===== config.mk =====
export PLATFORM = ihp-sg13g2
export DESIGN_NAME = position_ring_ctrl_flat
export DESIGN_NICKNAME = d
export VERILOG_FILES = /design/src/rtl/md_pkg.sv /design/src/rtl/position_ring_ctrl_if.sv /design/src/rtl/ring_quiet_detect.sv /design/src/rtl/position_ring_ctrl.sv /design/src/flat_wrapper.sv
export SDC_FILE = /design/constraint.sdc
export NUM_CORES = 1
export LEC_CHECK = 0
export ABC_CLOCK_PERIOD_IN_PS = 2000
export BUFFER_PORTS_ARGS = -buffer_cell sg13g2_buf_1
export CORE_UTILIZATION = 41
export CTS_CLUSTER_SIZE = 8
export DETAILED_ROUTE_END_ITERATION = 10
export GPL_ROUTABILITY_DRIVEN = 0
export PLACE_DENSITY = 0.61
export SLEW_MARGIN = 20
export SYNTH_ARGS = -nofsm -noshare
export SYNTH_HDL_FRONTEND = slang
export SYNTH_SLANG_ARGS = --single-unit

===== constraint.sdc =====
create_clock -name clk -period 2 [get_ports clk]
set_input_delay 0.4 -clock clk [delete_from_list [all_inputs] [get_ports clk]]
set_output_delay 0.4 -clock clk [all_outputs]
set_load 0.1 [all_outputs]

===== src/rtl/md_pkg.sv =====
// Shared definitions for the position ring controller.
// Dispatch codes, controller states and a saturating counter helper.
package md_pkg;

  localparam logic [1:0] DISP_CLEAR = 2'b11;
  localparam logic [1:0] DISP_GO    = 2'b01;
  localparam logic [1:0] DISP_HOLD  = 2'b10;
  localparam logic [1:0] DISP_RUN   = 2'b00;

  localparam int NNODES_DEF = 8;

  typedef enum logic [2:0] {
    ST_IDLE,
    ST_CLEAR,
    ST_DISPATCH,
    ST_RUN_ACK,
    ST_WAIT_Q,
    ST_FLUSH_ACK,
    ST_SWAP
  } state_e;

  function automatic logic [15:0] sat_inc16(
    input logic [15:0] v
  );
    return (&v) ? v : v + 16'd1;
  endfunction

endpackage


===== src/rtl/position_ring_ctrl_if.sv =====
// Ring-side bundle: node status in, dispatch/buffer/neighbor handshake out.
// master = controller, slave = ring nodes plus force/update consumers.
interface position_ring_ctrl_if
  import md_pkg::*;
#(
  parameter int NNODES = NNODES_DEF
);

  logic [NNODES-1:0] node_done_batch;
  logic [NNODES-1:0] node_done_all;
  logic [NNODES-1:0] node_in_flight;
  logic              nbr_ack;
  logic              swap_ok;
  logic [1:0]        dispatch;
  logic              double_buffer;
  logic              nbr_valid;

  modport master (
    input  node_done_batch,
    input  node_done_all,
    input  node_in_flight,
    input  nbr_ack,
    input  swap_ok,
    output dispatch,
    output double_buffer,
    output nbr_valid
  );

  modport slave (
    output node_done_batch,
    output node_done_all,
    output node_in_flight,
    output nbr_ack,
    output swap_ok,
    input  dispatch,
    input  double_buffer,
    input  nbr_valid
  );

endinterface


===== src/rtl/ring_quiet_detect.sv =====
// Batch-end detector: counts consecutive quiet ring cycles up to DRAIN.
// clr_i holds the count at zero; finished_o pulses when DRAIN is reached.
module ring_quiet_detect #(
  parameter int NNODES = 8,
  parameter int DRAIN  = 2
) (
  input  logic              clk,
  input  logic              rst_ni,
  input  logic              clr_i,
  input  logic [NNODES-1:0] done_batch_i,
  input  logic [NNODES-1:0] in_flight_i,
  output logic              finished_o
);

  localparam int CW = $clog2(DRAIN + 2);

  logic [CW-1:0] cnt_q, cnt_d;
  logic          quiet;

  assign quiet      = (&done_batch_i) && !(|in_flight_i);
  assign finished_o = (cnt_q == CW'(DRAIN));

  // Restart after reporting so the flag is a single-cycle pulse.
  always_comb begin
    cnt_d = cnt_q;
    if (clr_i || !quiet || finished_o) begin
      cnt_d = '0;
    end else begin
      cnt_d = cnt_q + 1'b1;
    end
  end

  always_ff @(posedge clk or negedge rst_ni) begin
    if (!rst_ni) begin
      cnt_q <= '0;
    end else begin
      cnt_q <= cnt_d;
    end
  end

endmodule


===== src/rtl/position_ring_ctrl.sv =====
// Timestep sequencer for one ring of position nodes.
// Ports: clk/reset, start/num_steps, ring bundle, status and counters.
module position_ring_ctrl
  import md_pkg::*;
#(
  parameter int NNODES = NNODES_DEF,
  parameter int DRAIN  = 2,
  parameter int TSW    = 16
) (
  input  logic                 clk,
  input  logic                 reset,
  input  logic                 start,
  input  logic [TSW-1:0]       num_steps,
  position_ring_ctrl_if.master ring,
  output logic                 busy,
  output logic                 step_done,
  output logic                 run_done,
  output logic [TSW-1:0]       step_count,
  output logic [15:0]          batch_count
);

  state_e         state_q;
  logic [1:0]     disp_q;
  logic           db_q;
  logic           nv_q;
  logic           busy_q;
  logic           sd_q;
  logic           rd_q;
  logic           fin_q;
  logic [TSW-1:0] steps_q;
  logic [TSW-1:0] step_cnt_q;
  logic [15:0]    batch_q;
  logic           finished;

  ring_quiet_detect #(
    .NNODES (NNODES),
    .DRAIN  (DRAIN)
  ) u_quiet (
    .clk          (clk),
    .rst_ni       (reset),
    .clr_i        (state_q != ST_WAIT_Q),
    .done_batch_i (ring.node_done_batch),
    .in_flight_i  (ring.node_in_flight),
    .finished_o   (finished)
  );

  always_ff @(posedge clk or negedge reset) begin
    if (!reset) begin
      state_q    <= ST_IDLE;
      disp_q     <= DISP_RUN;
      db_q       <= 1'b0;
      nv_q       <= 1'b0;
      busy_q     <= 1'b0;
      sd_q       <= 1'b0;
      rd_q       <= 1'b0;
      fin_q      <= 1'b0;
      steps_q    <= '0;
      step_cnt_q <= '0;
      batch_q    <= '0;
    end else begin
      sd_q <= 1'b0;
      rd_q <= 1'b0;
      unique case (state_q)
        ST_IDLE: begin
          if (start) begin
            steps_q    <= (num_steps == '0) ? TSW'(1) : num_steps;
            step_cnt_q <= '0;
            batch_q    <= '0;
            fin_q      <= 1'b0;
            busy_q     <= 1'b1;
            disp_q     <= DISP_CLEAR;
            state_q    <= ST_CLEAR;
          end
        end
        ST_CLEAR: begin
          batch_q <= sat_inc16(batch_q);
          disp_q  <= DISP_GO;
          state_q <= ST_DISPATCH;
        end
        ST_DISPATCH: begin
          if (fin_q) begin
            nv_q    <= 1'b1;
            disp_q  <= DISP_HOLD;
            state_q <= ST_FLUSH_ACK;
          end else if (batch_q == 16'd1) begin
            // First batch only carries the reset neighbor pattern.
            disp_q  <= DISP_RUN;
            state_q <= ST_WAIT_Q;
          end else begin
            nv_q    <= 1'b1;
            disp_q  <= DISP_HOLD;
            state_q <= ST_RUN_ACK;
          end
        end
        ST_RUN_ACK: begin
          if (ring.nbr_ack) begin
            nv_q    <= 1'b0;
            disp_q  <= DISP_RUN;
            state_q <= ST_WAIT_Q;
          end
        end
        ST_WAIT_Q: begin
          if (finished) begin
            fin_q   <= &ring.node_done_all;
            batch_q <= sat_inc16(batch_q);
            disp_q  <= DISP_GO;
            state_q <= ST_DISPATCH;
          end
        end
        ST_FLUSH_ACK: begin
          if (ring.nbr_ack) begin
            nv_q    <= 1'b0;
            disp_q  <= DISP_RUN;
            state_q <= ST_SWAP;
          end
        end
        ST_SWAP: begin
          if (ring.swap_ok) begin
            db_q       <= ~db_q;
            step_cnt_q <= step_cnt_q + TSW'(1);
            sd_q       <= 1'b1;
            fin_q      <= 1'b0;
            if (step_cnt_q + TSW'(1) == steps_q) begin
              rd_q    <= 1'b1;
              busy_q  <= 1'b0;
              disp_q  <= DISP_RUN;
              state_q <= ST_IDLE;
            end else begin
              batch_q <= '0;
              disp_q  <= DISP_CLEAR;
              state_q <= ST_CLEAR;
            end
          end
        end
        default: begin
          busy_q  <= 1'b0;
          nv_q    <= 1'b0;
          disp_q  <= DISP_RUN;
          state_q <= ST_IDLE;
        end
      endcase
    end
  end

  assign ring.dispatch      = disp_q;
  assign ring.double_buffer = db_q;
  assign ring.nbr_valid     = nv_q;
  assign busy               = busy_q;
  assign step_done          = sd_q;
  assign run_done           = rd_q;
  assign step_count         = step_cnt_q;
  assign batch_count        = batch_q;

endmodule


===== src/flat_wrapper.sv =====
// flat-port wrapper written by rule: the top's interface ports become plain ports
module position_ring_ctrl_flat import md_pkg::*;
#(
  parameter int NNODES = NNODES_DEF,
  parameter int DRAIN  = 2,
  parameter int TSW    = 16
)
  (clk, reset, start, num_steps, busy, step_done, run_done, step_count, batch_count, ring_node_done_batch, ring_node_done_all, ring_node_in_flight, ring_nbr_ack, ring_swap_ok, ring_dispatch, ring_double_buffer, ring_nbr_valid);
  position_ring_ctrl_if #(.NNODES(NNODES)) ring_i ();
  input  logic clk;
  input  logic reset;
  input  logic start;
  input  logic [TSW-1:0] num_steps;
  output logic busy;
  output logic step_done;
  output logic run_done;
  output logic [TSW-1:0] step_count;
  output logic [15:0] batch_count;
  input wire logic [$bits(ring_i.node_done_batch)-1:0] ring_node_done_batch;
  input wire logic [$bits(ring_i.node_done_all)-1:0] ring_node_done_all;
  input wire logic [$bits(ring_i.node_in_flight)-1:0] ring_node_in_flight;
  input wire logic [$bits(ring_i.nbr_ack)-1:0] ring_nbr_ack;
  input wire logic [$bits(ring_i.swap_ok)-1:0] ring_swap_ok;
  output wire logic [$bits(ring_i.dispatch)-1:0] ring_dispatch;
  output wire logic [$bits(ring_i.double_buffer)-1:0] ring_double_buffer;
  output wire logic [$bits(ring_i.nbr_valid)-1:0] ring_nbr_valid;
  assign ring_i.node_done_batch = ring_node_done_batch;
  assign ring_i.node_done_all = ring_node_done_all;
  assign ring_i.node_in_flight = ring_node_in_flight;
  assign ring_i.nbr_ack = ring_nbr_ack;
  assign ring_i.swap_ok = ring_swap_ok;
  assign ring_dispatch = ring_i.dispatch;
  assign ring_double_buffer = ring_i.double_buffer;
  assign ring_nbr_valid = ring_i.nbr_valid;
  position_ring_ctrl #(.NNODES(NNODES), .DRAIN(DRAIN), .TSW(TSW)) u_core (.clk(clk), .reset(reset), .start(start), .num_steps(num_steps), .ring(ring_i), .busy(busy), .step_done(step_done), .run_done(run_done), .step_count(step_count), .batch_count(batch_count));
endmodule

===== ihp-sg13g2_excerpts/config.mk =====
# From ihp-sg13g2/config.mk (excerpt)
# A value set with ?= is a default, which the design's own settings replace.
export DONT_USE_CELLS += \
sg13g2_lgcp_1 \
sg13g2_sighold \
sg13g2_slgcp_1 \
sg13g2_dfrbp_2
export IO_PLACER_V ?= Metal2
export IO_PLACER_H ?= Metal3
export CORE_MARGIN ?= 17.5
export PLACE_DENSITY ?= 0.65
export MIN_ROUTING_LAYER    ?= Metal2
export MAX_ROUTING_LAYER    ?= Metal5

===== ihp-sg13g2_excerpts/tech.lef =====
# From ihp-sg13g2/lef/sg13g2_tech.lef (excerpt)
LAYER Metal2
  TYPE ROUTING ;
  DIRECTION VERTICAL ;
  PITCH 0.48 ;
  WIDTH 0.20 ;
END Metal2
LAYER Metal3
  TYPE ROUTING ;
  DIRECTION HORIZONTAL ;
  PITCH 0.42 ;
  WIDTH 0.20 ;
END Metal3
LAYER Metal4
  TYPE ROUTING ;
  DIRECTION VERTICAL ;
  PITCH 0.48 ;
  WIDTH 0.20 ;
END Metal4
LAYER Metal5
  TYPE ROUTING ;
  DIRECTION HORIZONTAL ;
  PITCH 0.42 ;
  WIDTH 0.20 ;
END Metal5
# From ihp-sg13g2/lef/sg13g2_stdcell.lef (excerpt)
SITE CoreSite
  CLASS CORE ;
  SIZE 0.48 BY 3.78 ;
END CoreSite

===== ihp-sg13g2_excerpts/setRC.tcl =====
# From ihp-sg13g2/setRC.tcl (excerpt)
# kohm/um and pF/um, for estimates until the routed wires are extracted.
set_layer_rc -layer Metal2 -resistance 2.53519E-03 -capacitance 1.69121E-04
set_layer_rc -layer Metal3 -resistance 1.54329E-03 -capacitance 1.82832E-04
set_layer_rc -layer Metal4 -resistance 6.31424E-04 -capacitance 1.66454E-04
set_layer_rc -layer Metal5 -resistance 6.84051E-04 -capacitance 8.57431E-05
set_wire_rc -signal -resistance 2.07259E-03 -capacitance 1.73072E-04
set_wire_rc -clock -resistance 2.48603E-03 -capacitance 1.44812E-04

===== ihp-sg13g2_excerpts/cells.lib =====
/* Excerpt of the cell library that the flow read, with its values unchanged. Cells: for some kinds
   of gate, the type with the most total area after synthesis (run 1). It also covers part of the
   worst setup path after layout (run 1). Delay tables are given for some arcs of that path, cut to
   the rows and columns near its slews and loads. The other tables are samples, cut to their first
   index points. Everything else is left out. */
/* ihp-sg13g2/lib/sg13g2_stdcell_typ_1p20V_25C.lib */
library (sg13g2_stdcell_typ_1p20V_25C) {
  delay_model : table_lookup;
  capacitive_load_unit (1,pf);
  leakage_power_unit : "1pW";
  time_unit : "1ns";
  voltage_unit : "1V";
  input_threshold_pct_fall : 50;
  input_threshold_pct_rise : 50;
  nom_temperature : 25;
  nom_voltage : 1.2;
  output_threshold_pct_fall : 50;
  output_threshold_pct_rise : 50;
  slew_lower_threshold_pct_fall : 20;
  slew_lower_threshold_pct_rise : 20;
  slew_upper_threshold_pct_fall : 80;
  slew_upper_threshold_pct_rise : 80;
  operating_conditions (sg13g2_stdcell_typ_1p20V_25C) {
    process : 1;
    temperature : 25;
    voltage : 1.2;
  }
  lu_table_template (TIMING_DELAY_7x7ds1) {
    variable_1 : input_net_transition;
    variable_2 : total_output_net_capacitance;
  }
  power_lut_template (passive_POWER_7x1ds1) {
    variable_1 : input_transition_time;
  }
  cell (sg13g2_and4_1) {
    area : 14.5152;
    pin (X) {
      direction : "output";
      function : "(A*B*C*D)";
      max_capacitance : 0.3;
      timing () {
        related_pin : "C";
        timing_sense : positive_unate;
        timing_type : combinational;
        cell_rise (TIMING_DELAY_7x7ds1) {
          index_1 ("0.0186, 0.0966, 0.174, 0.3294");
          index_2 ("0.0234, 0.039");
          values ( \
            "0.218892, 0.264012", \
            "0.247489, 0.292928", \
            "0.270213, 0.315775", \
            "0.307341, 0.353256" \
          );
        }
      }
    }
    pin (A) {
      direction : "input";
      capacitance : 0.00236977;
    }
    pin (B) {
      direction : "input";
      capacitance : 0.00249579;
    }
    pin (C) {
      direction : "input";
      capacitance : 0.00249119;
    }
    pin (D) {
      direction : "input";
      capacitance : 0.00249915;
    }
  }
  cell (sg13g2_buf_8) {
    area : 23.5872;
    pin (X) {
      direction : "output";
      function : "A";
      max_capacitance : 2.4;
      timing () {
        related_pin : "A";
        timing_sense : positive_unate;
        timing_type : combinational;
        cell_rise (TIMING_DELAY_7x7ds1) {
          index_1 ("0.0186, 0.0966, 0.174");
          index_2 ("0.001, 0.1872, 0.312");
          values ( \
            "0.0558704, 0.128711, 0.172578", \
            "0.0936785, 0.167695, 0.211413", \
            "0.118276, 0.194256, 0.23788" \
          );
        }
      }
    }
    pin (A) {
      direction : "input";
      capacitance : 0.00856578;
    }
  }
  cell (sg13g2_dfrbpq_1) {
    area : 48.9888;
    cell_leakage_power : 510.516;
    pin (Q) {
      direction : "output";
      function : "IQ";
      max_capacitance : 0.3;
    }
    pin (CLK) {
      direction : "input";
      capacitance : 0.00276968;
      internal_power () {
        rise_power (passive_POWER_7x1ds1) {
          index_1 ("0.0186, 0.0966");
          values ( \
            "0.0110468, 0.0106605" \
          );
        }
      }
    }
    pin (D) {
      direction : "input";
      capacitance : 0.00141962;
    }
    pin (RESET_B) {
      direction : "input";
      capacitance : 0.00508666;
    }
    ff (IQ,IQN) {
      clear : "RESET_B'";
      clocked_on : "CLK";
      next_state : "D";
    }
  }
  cell (sg13g2_nand2_1) {
    area : 7.2576;
    cell_leakage_power : 81.2456;
    pin (Y) {
      direction : "output";
      function : "!(A*B)";
      max_capacitance : 0.3;
    }
    pin (A) {
      direction : "input";
      capacitance : 0.00288593;
    }
    pin (B) {
      direction : "input";
      capacitance : 0.00297812;
    }
  }
  cell (sg13g2_nand4_1) {
    area : 10.8864;
    pin (Y) {
      direction : "output";
      function : "!(A*B*C*D)";
      max_capacitance : 0.3;
      timing () {
        related_pin : "D";
        timing_sense : negative_unate;
        timing_type : combinational;
        cell_fall (TIMING_DELAY_7x7ds1) {
          index_1 ("0.0966, 0.174");
          index_2 ("0.001, 0.0234, 0.039");
          values ( \
            "0.108794, 0.289985, 0.412895", \
            "0.1265, 0.313436, 0.436884" \
          );
        }
      }
    }
    pin (A) {
      direction : "input";
      capacitance : 0.00287103;
    }
    pin (B) {
      direction : "input";
      capacitance : 0.00301034;
    }
    pin (C) {
      direction : "input";
      capacitance : 0.00302907;
    }
    pin (D) {
      direction : "input";
      capacitance : 0.00299934;
    }
  }
  cell (sg13g2_nor4_2) {
    area : 21.7728;
    pin (Y) {
      direction : "output";
      function : "!(A+B+C+D)";
      max_capacitance : 0.6;
      timing () {
        related_pin : "B";
        timing_sense : negative_unate;
        timing_type : combinational;
        cell_rise (TIMING_DELAY_7x7ds1) {
          index_1 ("0.0186, 0.0966, 0.174, 0.3294");
          index_2 ("0.001, 0.0468");
          values ( \
            "0.106402, 0.381209", \
            "0.131772, 0.407908", \
            "0.148284, 0.429142", \
            "0.171035, 0.469407" \
          );
        }
      }
    }
    pin (A) {
      direction : "input";
      capacitance : 0.00575888;
    }
    pin (B) {
      direction : "input";
      capacitance : 0.00571716;
    }
    pin (C) {
      direction : "input";
      capacitance : 0.00567206;
    }
    pin (D) {
      direction : "input";
      capacitance : 0.00553397;
    }
  }
  cell (sg13g2_o21ai_1) {
    area : 9.072;
    cell_leakage_power : 126.64;
    pin (Y) {
      direction : "output";
      function : "!((A1+A2)*B1)";
      max_capacitance : 0.3;
    }
    pin (A1) {
      direction : "input";
      capacitance : 0.00337155;
    }
    pin (A2) {
      direction : "input";
      capacitance : 0.0033406;
    }
    pin (B1) {
      direction : "input";
      capacitance : 0.00320963;
    }
  }
}

# Use of the excerpt's cells after synthesis (run 1)
# synth_cells_by_type
cell_type	count	total_area_um2
dfrbpq_1	60	2939.3
o21ai_1	50	453.6
nand2_1	42	304.8
nand4_1	21	228.6
buf_8	6	141.5
and4_1	9	130.6
nor4_2	3	65.3
other types (30)	284	2904.7
total	475	7168.5

# Slew, load and delay along the final worst setup path (run 1)
# Loads are pin plus wire capacitance. Wire resistance can move a delay away from a plain table lookup.
# layout_path_start
path_type	register to register
launch_clk_at_ns	0.3365
# layout_arcs
cell_type	arc	edges	wire_delay_in_ns	input_slew_ns	fanout	load_pF	arc_delay_ns
dfrbpq_1	CLK->Q	rise->rise	0.0000	0.0332	7	0.0313	0.2506
nand4_1	D->Y	rise->fall	0.0002	0.1325	1	0.0028	0.1318
buf_1	A->X	fall->fall	0.0000	0.0785	6	0.0335	0.1563
nor4_2	B->Y	fall->rise	0.0008	0.1094	2	0.0100	0.1888
mux2_2	S->X	rise->fall	0.0000	0.1731	2	0.0106	0.2308
nor3_1	A->Y	fall->rise	0.0002	0.0468	1	0.0039	0.1120
and4_1	C->X	rise->rise	0.0000	0.1004	7	0.0384	0.2917
buf_8	A->X	rise->rise	0.0012	0.1706	8	0.0425	0.1339
a21oi_2	A1->Y	rise->fall	0.0002	0.0397	5	0.0288	0.1050
o21ai_1	A2->Y	fall->rise	0.0002	0.1092	1	0.0042	0.1147
# layout_path_end
arrival_ns	2.0551
t_required_ns	2.2064
setup_slack_ns	0.1513

==> impl_metrics.env, run 1 <==
export IMPL_outcome="finished with violations"
export IMPL_violations="max-fanout violations"
export IMPL_final_layout_size_suffix_gt1_frac=0.0745
export IMPL_cts_repair_resized=0
export IMPL_port_buffers=83
export IMPL_cap_viol_max_count=0
export IMPL_cp_end_kind="register"
export IMPL_finClkSkew_ns=0.00598
export IMPL_grt_pass1_vias=3807
export IMPL_setup_violations_final=0
export IMPL_critPathRequiredTime_ns=2.21
export IMPL_fin_nets=623
export IMPL_finalCriticalPeriod_ns=1.85
export IMPL_setup_tns_final_ns=0
export IMPL_tightest_slew_ns=0.455
export IMPL_netlist_area_um2=7170
export IMPL_arrival_ns=2.06
export IMPL_path_buf_inv=2
export IMPL_numCtsBuffers=17
export IMPL_finalNonFillerCells=591
export IMPL_min_path_cells=3
export IMPL_synth_top_area_frac=0.410
export IMPL_row_count=34
export IMPL_drtPass1Iterations=5
export IMPL_drt_wl_total_um=15300
export IMPL_pin_count=84
export IMPL_peakVddDrop_mv=6.24
export IMPL_cp_start_kind="register"
export IMPL_hold_start="num_steps[5]"
export IMPL_antenna_found_initial=0
export IMPL_holdWs_ns=0.244
export IMPL_initial_core_util=0.424
export IMPL_clk_pin_slew_ns=0.04
export IMPL_post_drt_via_cell_ratio=6.29
export IMPL_ys_types=37
export IMPL_p_per_area_nw_per_um2=613
export IMPL_worstSetupPathType="register to register"
export IMPL_clock_fmax_mhz=541
export IMPL_max_slew_margin=0.819
export IMPL_die_area_um2=28000
export IMPL_hold_class="input pin to register"
export IMPL_synth_area_leader_cell="dfrbpq_1"
export IMPL_drv_fanout=1
export IMPL_grt_max_degree=17
export IMPL_track_usage=0.0777
export IMPL_critical_path_depth=9
export IMPL_synth_area_leaders="dfrbpq_1 41%, o21ai_1 6.3%, nand2_1 4.3%"
export IMPL_drcViolationCount=0
export IMPL_antenna_cells=0
export IMPL_syn_nets=520
export IMPL_max_stage_delay_ns=0.29
export IMPL_ant_nets=0
export IMPL_ctsRootBufferMaster="buf_4"
export IMPL_rsz0062_at_grt="no"
export IMPL_taps=0
export IMPL_p_leak_nw=577
export IMPL_core_area_um2=16900
export IMPL_clk_latency_ns=0.34
export IMPL_worstReg2RegEnd="u_core.batch_count[0]"
export IMPL_drtIter0Drc=242
export IMPL_hold_path_end="u_core.steps_q[5]"
export IMPL_fin_crit_sh=0.924
export IMPL_ys_warn_count=1
export IMPL_rr_worst_depth=9
export IMPL_chipHeight_um=167
export IMPL_syn_instance_count=475
export IMPL_grt_overflow=0
export IMPL_clkSinkCount=60
export IMPL_grt_pass1_wl_um=24800
export IMPL_worstPathCellList="nand4_1 -> buf_1 -> nor4_2 -> mux2_2 -> nor3_1 -> and4_1 -> buf_8 -> a21oi_2 -> o21ai_1"
export IMPL_cts_htree_levels=4
export IMPL_cts_tree="built"
export IMPL_cp_top_family="simple AND/OR/NAND/NOR gates"
export IMPL_wl_per_cell_um=25.9
export IMPL_dpl_cell_count=558
export IMPL_area_growth_pct=12.8
export IMPL_yosysSeqAreaShare=0.410
export IMPL_crit_path_max_fanout=8
export IMPL_r2r_start="u_core.step_count[7]"
export IMPL_dp_hpwl_um=12100
export IMPL_vias=3718
export IMPL_clockBufferDepth=2
export IMPL_dominantRegCellSynth="dfrbpq_1"
export IMPL_hold_viol=0
export IMPL_die_w_um=167
export IMPL_crit_slowest_cell="and4_1"
export IMPL_cts_hold_buf=0
export IMPL_r2r_setup_slack_ns=0.15
export IMPL_synth_area_per_cell_um2=15.1
export IMPL_report_final_slew_viol_count=0
export IMPL_ys_seq_elements=60
export IMPL_post_cts_setup_buffers=0
## logic make-up after synthesis
logic type,count (synthesis),synth area share
flip-flops,60,0.410
AND/OR/NAND/NOR,214,0.281
buffers and inverters,73,0.0987
AO/OA/AOI/OAI,96,0.136
XOR/XNOR,14,0.0283
multiplexers,18,0.0461
## through the flow
step	area [um^2]	setup slack (ns)	total power [mW]	utilization
3_3_place_gp	7580	0.174	3.90	0.448
4_1_cts	8070	0.0501	4.98	0.478
2_1_floorplan	7190	0.0101	3.65	-
6_report	8090	0.151	4.96	0.479
5_1_grt	8090	0.0101	5.23	0.479
3_5_place_dp	7580	0.0991	3.91	0.448
## cell usage in the layout, fill, tap and decap left out, types with 11 or more instances in the layout
cell      Yosys  layout
a21oi_1      23      23
a221oi_1     13      13
buf_1        20     131
buf_8         6      17
dfrbpq_1     60      50
inv_1        32      36
mux2_1       16      16
nand2_1      42      42
nand2b_1     12      12
nand3_1      31      31
nand4_1      21      21
nor2_1       35      35
nor3_1       16      16
nor4_1       11      11
o21ai_1      50      50
xnor2_1      11      11
## area by class of cell
| class | instances | area (um^2) |
|---|---|---|
| clock inverters | 4 | 21.8 |
| flip-flops and latches | 60 | 2960 |
| fillers | 1067 | 8810 |
| multi-input cells | 342 | 3520 |
| inverters | 32 | 174 |
| repair buffers | 125 | 942 |
| clock buffers | 28 | 472 |
## layer usage
layer   global-route usage  routed length [um]  part of all wire  up-vias
Metal1                   -                   -                 -     1947
Metal4            0.000489                 443             0.029        0
Metal5                   0                   0                 0        -
Metal3               0.126                7230              0.47       82
Metal2               0.192                7650              0.50     1689
## Yosys cell counts, types with 4 or more instances
library cell,number
a21oi_1,23
a221oi_1,13
nand2_1,42
buf_8,6
nor3_1,16
o21ai_1,50
a22oi_1,4
nor4_1,11
nand4_1,21
nand2b_1,12
nand3_1,31
nand3b_1,4
inv_1,32
buf_4,7
nor2_1,35
or2_1,4
and2_1,5
buf_1,20
mux2_1,16
nor2b_1,10
buf_2,6
xnor2_1,11
dfrbpq_1,60
and4_1,9
a21o_1,4
## worst max-delay path by stage
stage / slack, ns / start / end
2_1_floorplan: 0.01 / u_core.step_count[3] / u_core.batch_count[4]
3_3_place_gp: 0.17 / u_core.step_count[3] / u_core.batch_count[1]
3_5_place_dp: 0.1 / u_core.step_count[3] / u_core.batch_count[0]
4_1_cts: 0.05 / u_core.step_count[3] / u_core.batch_count[0]
5_1_grt: 0.01 / u_core.step_count[10] / u_core.batch_count[1]
6_report: 0.15 / u_core.step_count[7] / u_core.batch_count[0]
## report_power, final
part           total [mW]  internal [mW]  switching [mW]
combinational        1.64          0.529            1.11
clock                1.05          0.670           0.383
sequential           2.26           2.05           0.212
## sequential cells by signal (all words and copies together), names as in the netlist
name,cells
u_core.busy,1
u_core.ring.nbr_valid,1
u_core.step_count,16
u_core.batch_count,16
u_core.fin_q,1
u_core.steps_q,16
u_core.u_quiet.cnt_q,2
u_core.state_q,2
u_core.run_done,1
u_core.ring.double_buffer,1
u_core.ring.dispatch,2
u_core.step_done,1
## tightest hold or removal path, delay by kind of cell
| kind | cells | cell delay (ns) |
|---|---|---|
| compound gates | 1 | 0.04 |
| buf+inv | 1 | 0.07 |
| simple gates | 1 | 0.04 |
Note: power is estimated with default switching activity, not from simulation.
==> run 2: changes to the inputs <==
--- a/config.mk
+++ b/config.mk
@@ -5,13 +5,14 @@
 export SDC_FILE = /design/constraint.sdc
 export NUM_CORES = 1
 export LEC_CHECK = 0
+export ABC_AREA = 1
 export ABC_CLOCK_PERIOD_IN_PS = 2000
 export BUFFER_PORTS_ARGS = -buffer_cell sg13g2_buf_1
 export CORE_UTILIZATION = 41
 export CTS_CLUSTER_SIZE = 8
 export DETAILED_ROUTE_END_ITERATION = 10
 export GPL_ROUTABILITY_DRIVEN = 0
-export PLACE_DENSITY = 0.61
+export PLACE_DENSITY = 0.63
 export SLEW_MARGIN = 20
 export SYNTH_ARGS = -nofsm -noshare
 export SYNTH_HDL_FRONTEND = slang
==> run 2 against run 1 <==
The flow finishes with violations (max-fanout violations, negative setup slack). Sequential cell count is the same. Largest cell class is now sequential cells. Final cell count grew 3.0%. Worst setup slack lost 0.26 ns. Core utilization grew 8.3 points. Sequential share of layout area grew 0.54 points. First-iteration DRC count shrank 51%.
==> impl_metrics.env, run 2 <==
export IMPL_cts_tree="built"
export IMPL_swShare=0.324
export IMPL_vias=3332
export IMPL_dominantRegCellSynth="dfrbpq_1"
export IMPL_yosysSeqAreaShare=0.486
export IMPL_seqCellArea_um2=2950
export IMPL_clock_fmax_mhz=475
export IMPL_track_usage=0.0762
export IMPL_drv_fanout=1
export IMPL_place_ws_ns=-0.187
export IMPL_hold_viol=0
export IMPL_critPathLaunch="u_core.step_count[0]"
export IMPL_final_layout_size_suffix_gt1_frac=0.146
export IMPL_arrival_ns=2.29
export IMPL_grt_pass1_wl_um=21200
export IMPL_port_buffers=83
export IMPL_post_drt_via_cell_ratio=5.47
export IMPL_seqPwrFrac=0.440
export IMPL_row_count=31
export IMPL_setup_violations_final=18
export IMPL_final_area_um2=7960
export IMPL_wl_metal4_um=436
export IMPL_metal2_length_um=7390
export IMPL_numCtsBuffers=17
export IMPL_peakVddDrop_mv=14.2
export IMPL_grt_pass1_vias=3404
export IMPL_yosysMostFrequentCell="nand2_1"
export IMPL_taps=0
export IMPL_synth_area_per_cell_um2=14.6
export IMPL_netlist_area_um2=6050
export IMPL_fin_crit_sh=1.05
export IMPL_power_frac_clock=0.210
export IMPL_critPathRequiredTime_ns=2.19
export IMPL_tightest_slew_ns=0.431
export IMPL_p_int_mw=3.27
export IMPL_layout_common_cells="165 x buf_1, 69 x nand2_1, 53 x dfrbpq_1"
export IMPL_crit_end="u_core.step_count[3]"
export IMPL_ys_seq_elements=60
export IMPL_finClkSkew_ns=0.00532
export IMPL_cp_start_kind="register"
export IMPL_fin_nets=643
export IMPL_final_common_cell="buf_1"
export IMPL_cts_htree_levels=4
export IMPL_violations="max-fanout violations, negative setup slack"
export IMPL_cap_viol_max_count=0
export IMPL_synth_area_leader_cell="dfrbpq_1"
export IMPL_p_per_area_nw_per_um2=608
export IMPL_grt_max_degree=17
export IMPL_multi_input_area_um2=2880
export IMPL_outcome="finished with violations"
export IMPL_ys_warn_count=1
export IMPL_synth_area_leaders="dfrbpq_1 49%, nand2_1 12%, nor2_1 4.6%"
export IMPL_die_area_um2=24500
export IMPL_rr_worst_depth=25
export IMPL_muxShareOfSynthArea=0.0330
export IMPL_cp_end_kind="register"
export IMPL_drt_wl_total_um=13500
export IMPL_hold_class="register to register"
export IMPL_die_w_um=156
export IMPL_dp_hpwl_um=10200
export IMPL_clockBufferDepth=2
export IMPL_drtPass1Iterations=4
export IMPL_grt_overflow=0
export IMPL_combPwrFrac=0.351
export IMPL_clk_pin_slew_ns=0.03
export IMPL_antenna_cells=0
export IMPL_worst_slack_ns=-0.105
export IMPL_synth_compound_area_frac=0.0582
export IMPL_dr_wl_metal3_um=5630
export IMPL_max_slew_margin=0.828
export IMPL_r2r_start="u_core.step_count[0]"
export IMPL_syn_nets=459
export IMPL_report_final_slew_viol_count=0
export IMPL_p_switching_mw=1.56
export IMPL_synth_top_area_frac=0.486
export IMPL_drcViolationCount=0
export IMPL_core_area_um2=14200
export IMPL_finalCriticalPeriod_ns=2.10
export IMPL_ys_types=28
export IMPL_synthTopCellsByCount="100 x nand2_1, 60 x dfrbpq_1, 43 x inv_1"
export IMPL_rsz0062_at_grt="yes"
export IMPL_chipHeight_um=156
export IMPL_synth_simple_area_share=0.324
export IMPL_worstReg2RegEnd="u_core.step_count[3]"
export IMPL_initial_core_util=0.427
export IMPL_syn_instance_count=414
export IMPL_synth_comb_area_leader="simple AND/OR/NAND/NOR gates"
export IMPL_synth_xor_area_frac=0.0384
export IMPL_pin_count=84
export IMPL_clkSinkCount=60
export IMPL_p_leak_nw=424
export IMPL_antenna_found_initial=0
export IMPL_r2r_setup_slack_ns=-0.10
export IMPL_ctsRootBufferMaster="buf_4"
export IMPL_drtIter0Drc=118
export IMPL_fillCellCount=822
export IMPL_area_growth_pct=31.5
export IMPL_ant_nets=0
export IMPL_crit_path_max_fanout=2
export IMPL_wl_per_cell_um=22.1
export IMPL_place_area_um2=7070
export IMPL_worstSetupPathType="register to register"
export IMPL_clk_latency_ns=0.33
## run 2: cell count changes in the layout (fill, tap and decap cells not counted), moves of 10 or more
| cell | previous run | this run |
|---|---|---|
| a21oi_1 | 23 | 11 |
| a221oi_1 | 13 | 1 |
| buf_1 | 131 | 165 |
| buf_2 | 2 | 14 |
| inv_1 | 36 | 47 |
| nand2_1 | 42 | 69 |
| nand2_2 | 1 | 33 |
| nand4_1 | 21 | 11 |
| o21ai_1 | 50 | 21 |
## run 2: cell type report
class | instances | share of cell area
Sequential cell | 60 | 0.371
Multi-Input combinational cell | 299 | 0.363
Timing Repair Buffer | 177 | 0.177
Clock buffer | 26 | 0.0575
Inverter | 43 | 0.0294
Clock inverter | 4 | 0.00274
## run 2: how the worst min path moves through the flow
stage	startpoint	end	slack [ns]	cells past startpoint
after floorplan	u_core.u_quiet.cnt_q[0]	u_core.u_quiet.cnt_q[0]	0.23	1
after global placement	u_core.u_quiet.cnt_q[0]	u_core.u_quiet.cnt_q[0]	0.24	1
after detailed placement	u_core.u_quiet.cnt_q[0]	u_core.u_quiet.cnt_q[0]	0.25	1
after CTS	u_core.u_quiet.cnt_q[0]	u_core.u_quiet.cnt_q[0]	0.25	1
after global routing	num_steps[9]	u_core.steps_q[9]	0.24	2
final	u_core.u_quiet.cnt_q[0]	u_core.u_quiet.cnt_q[0]	0.25	1
## run 2: cells by family after synthesis
logic type                count (synthesis)
AOI/OAI and AO/OA                        37
xor gates and xnor gates                 16
buffers and inverters                    55
DFF                                      60
muxes                                    11
and+or+nand+nor                         235
## run 2: worst max-delay path, stage by stage, from the launching register on
cell and delay (ns):
dfrbpq_2 0.20, nand3_1 0.12, buf_2 0.12, nand2_2 0.04, nand2_2 0.06, buf_1 0.08, buf_2 0.08, buf_2 0.07
buf_1 0.06, buf_1 0.06, buf_2 0.07, buf_2 0.07, buf_1 0.06, buf_1 0.06, buf_1 0.07, buf_1 0.06
buf_1 0.06, buf_1 0.06, buf_1 0.07, buf_1 0.06, buf_1 0.06, buf_1 0.06, buf_1 0.06, buf_1 0.07
buf_1 0.07, o21ai_1 0.10
## run 2: layer usage
layer,share of wire,track usage
Metal2,0.55,0.196
Metal3,0.42,0.116
Metal4,0.032,0.00112
Metal5,0,0
## run 2: power groups by stage
stage | Sequential, mW | Combinational (mW) | Clock, mW
after global placement | 2.13 | 1.55 | 0
after detailed placement | 2.13 | 1.58 | 0
after global routing | 2.15 | 1.84 | 1.09
final | 2.12 | 1.69 | 1.01
after CTS | 2.12 | 1.62 | 1.03
after floorplan | 2.42 | 0.879 | 0
## run 2: what timing repair did
action,in CTS,in global routing
hold buffers,0,0
resized for setup,20,37
hold endpoints to repair,0,0
setup buffers,27,3
pin swaps,9,11
setup endpoints to repair,19,21
## run 2: through the flow
stage / utilization / hold slack [ns] / cells / setup TNS [ns] / power [mW]
2_1_floorplan: - / 0.231 / 414 / -6.27 / 3.30
3_3_place_gp: 0.499 / 0.241 / 553 / -2.67 / 3.68
3_5_place_dp: 0.499 / 0.246 / 553 / -2.98 / 3.71
4_1_cts: 0.551 / 0.255 / 609 / -0.687 / 4.78
5_1_grt: 0.561 / 0.242 / 609 / -5.17 / 5.08
6_report: 0.561 / 0.251 / 609 / -1.44 / 4.83
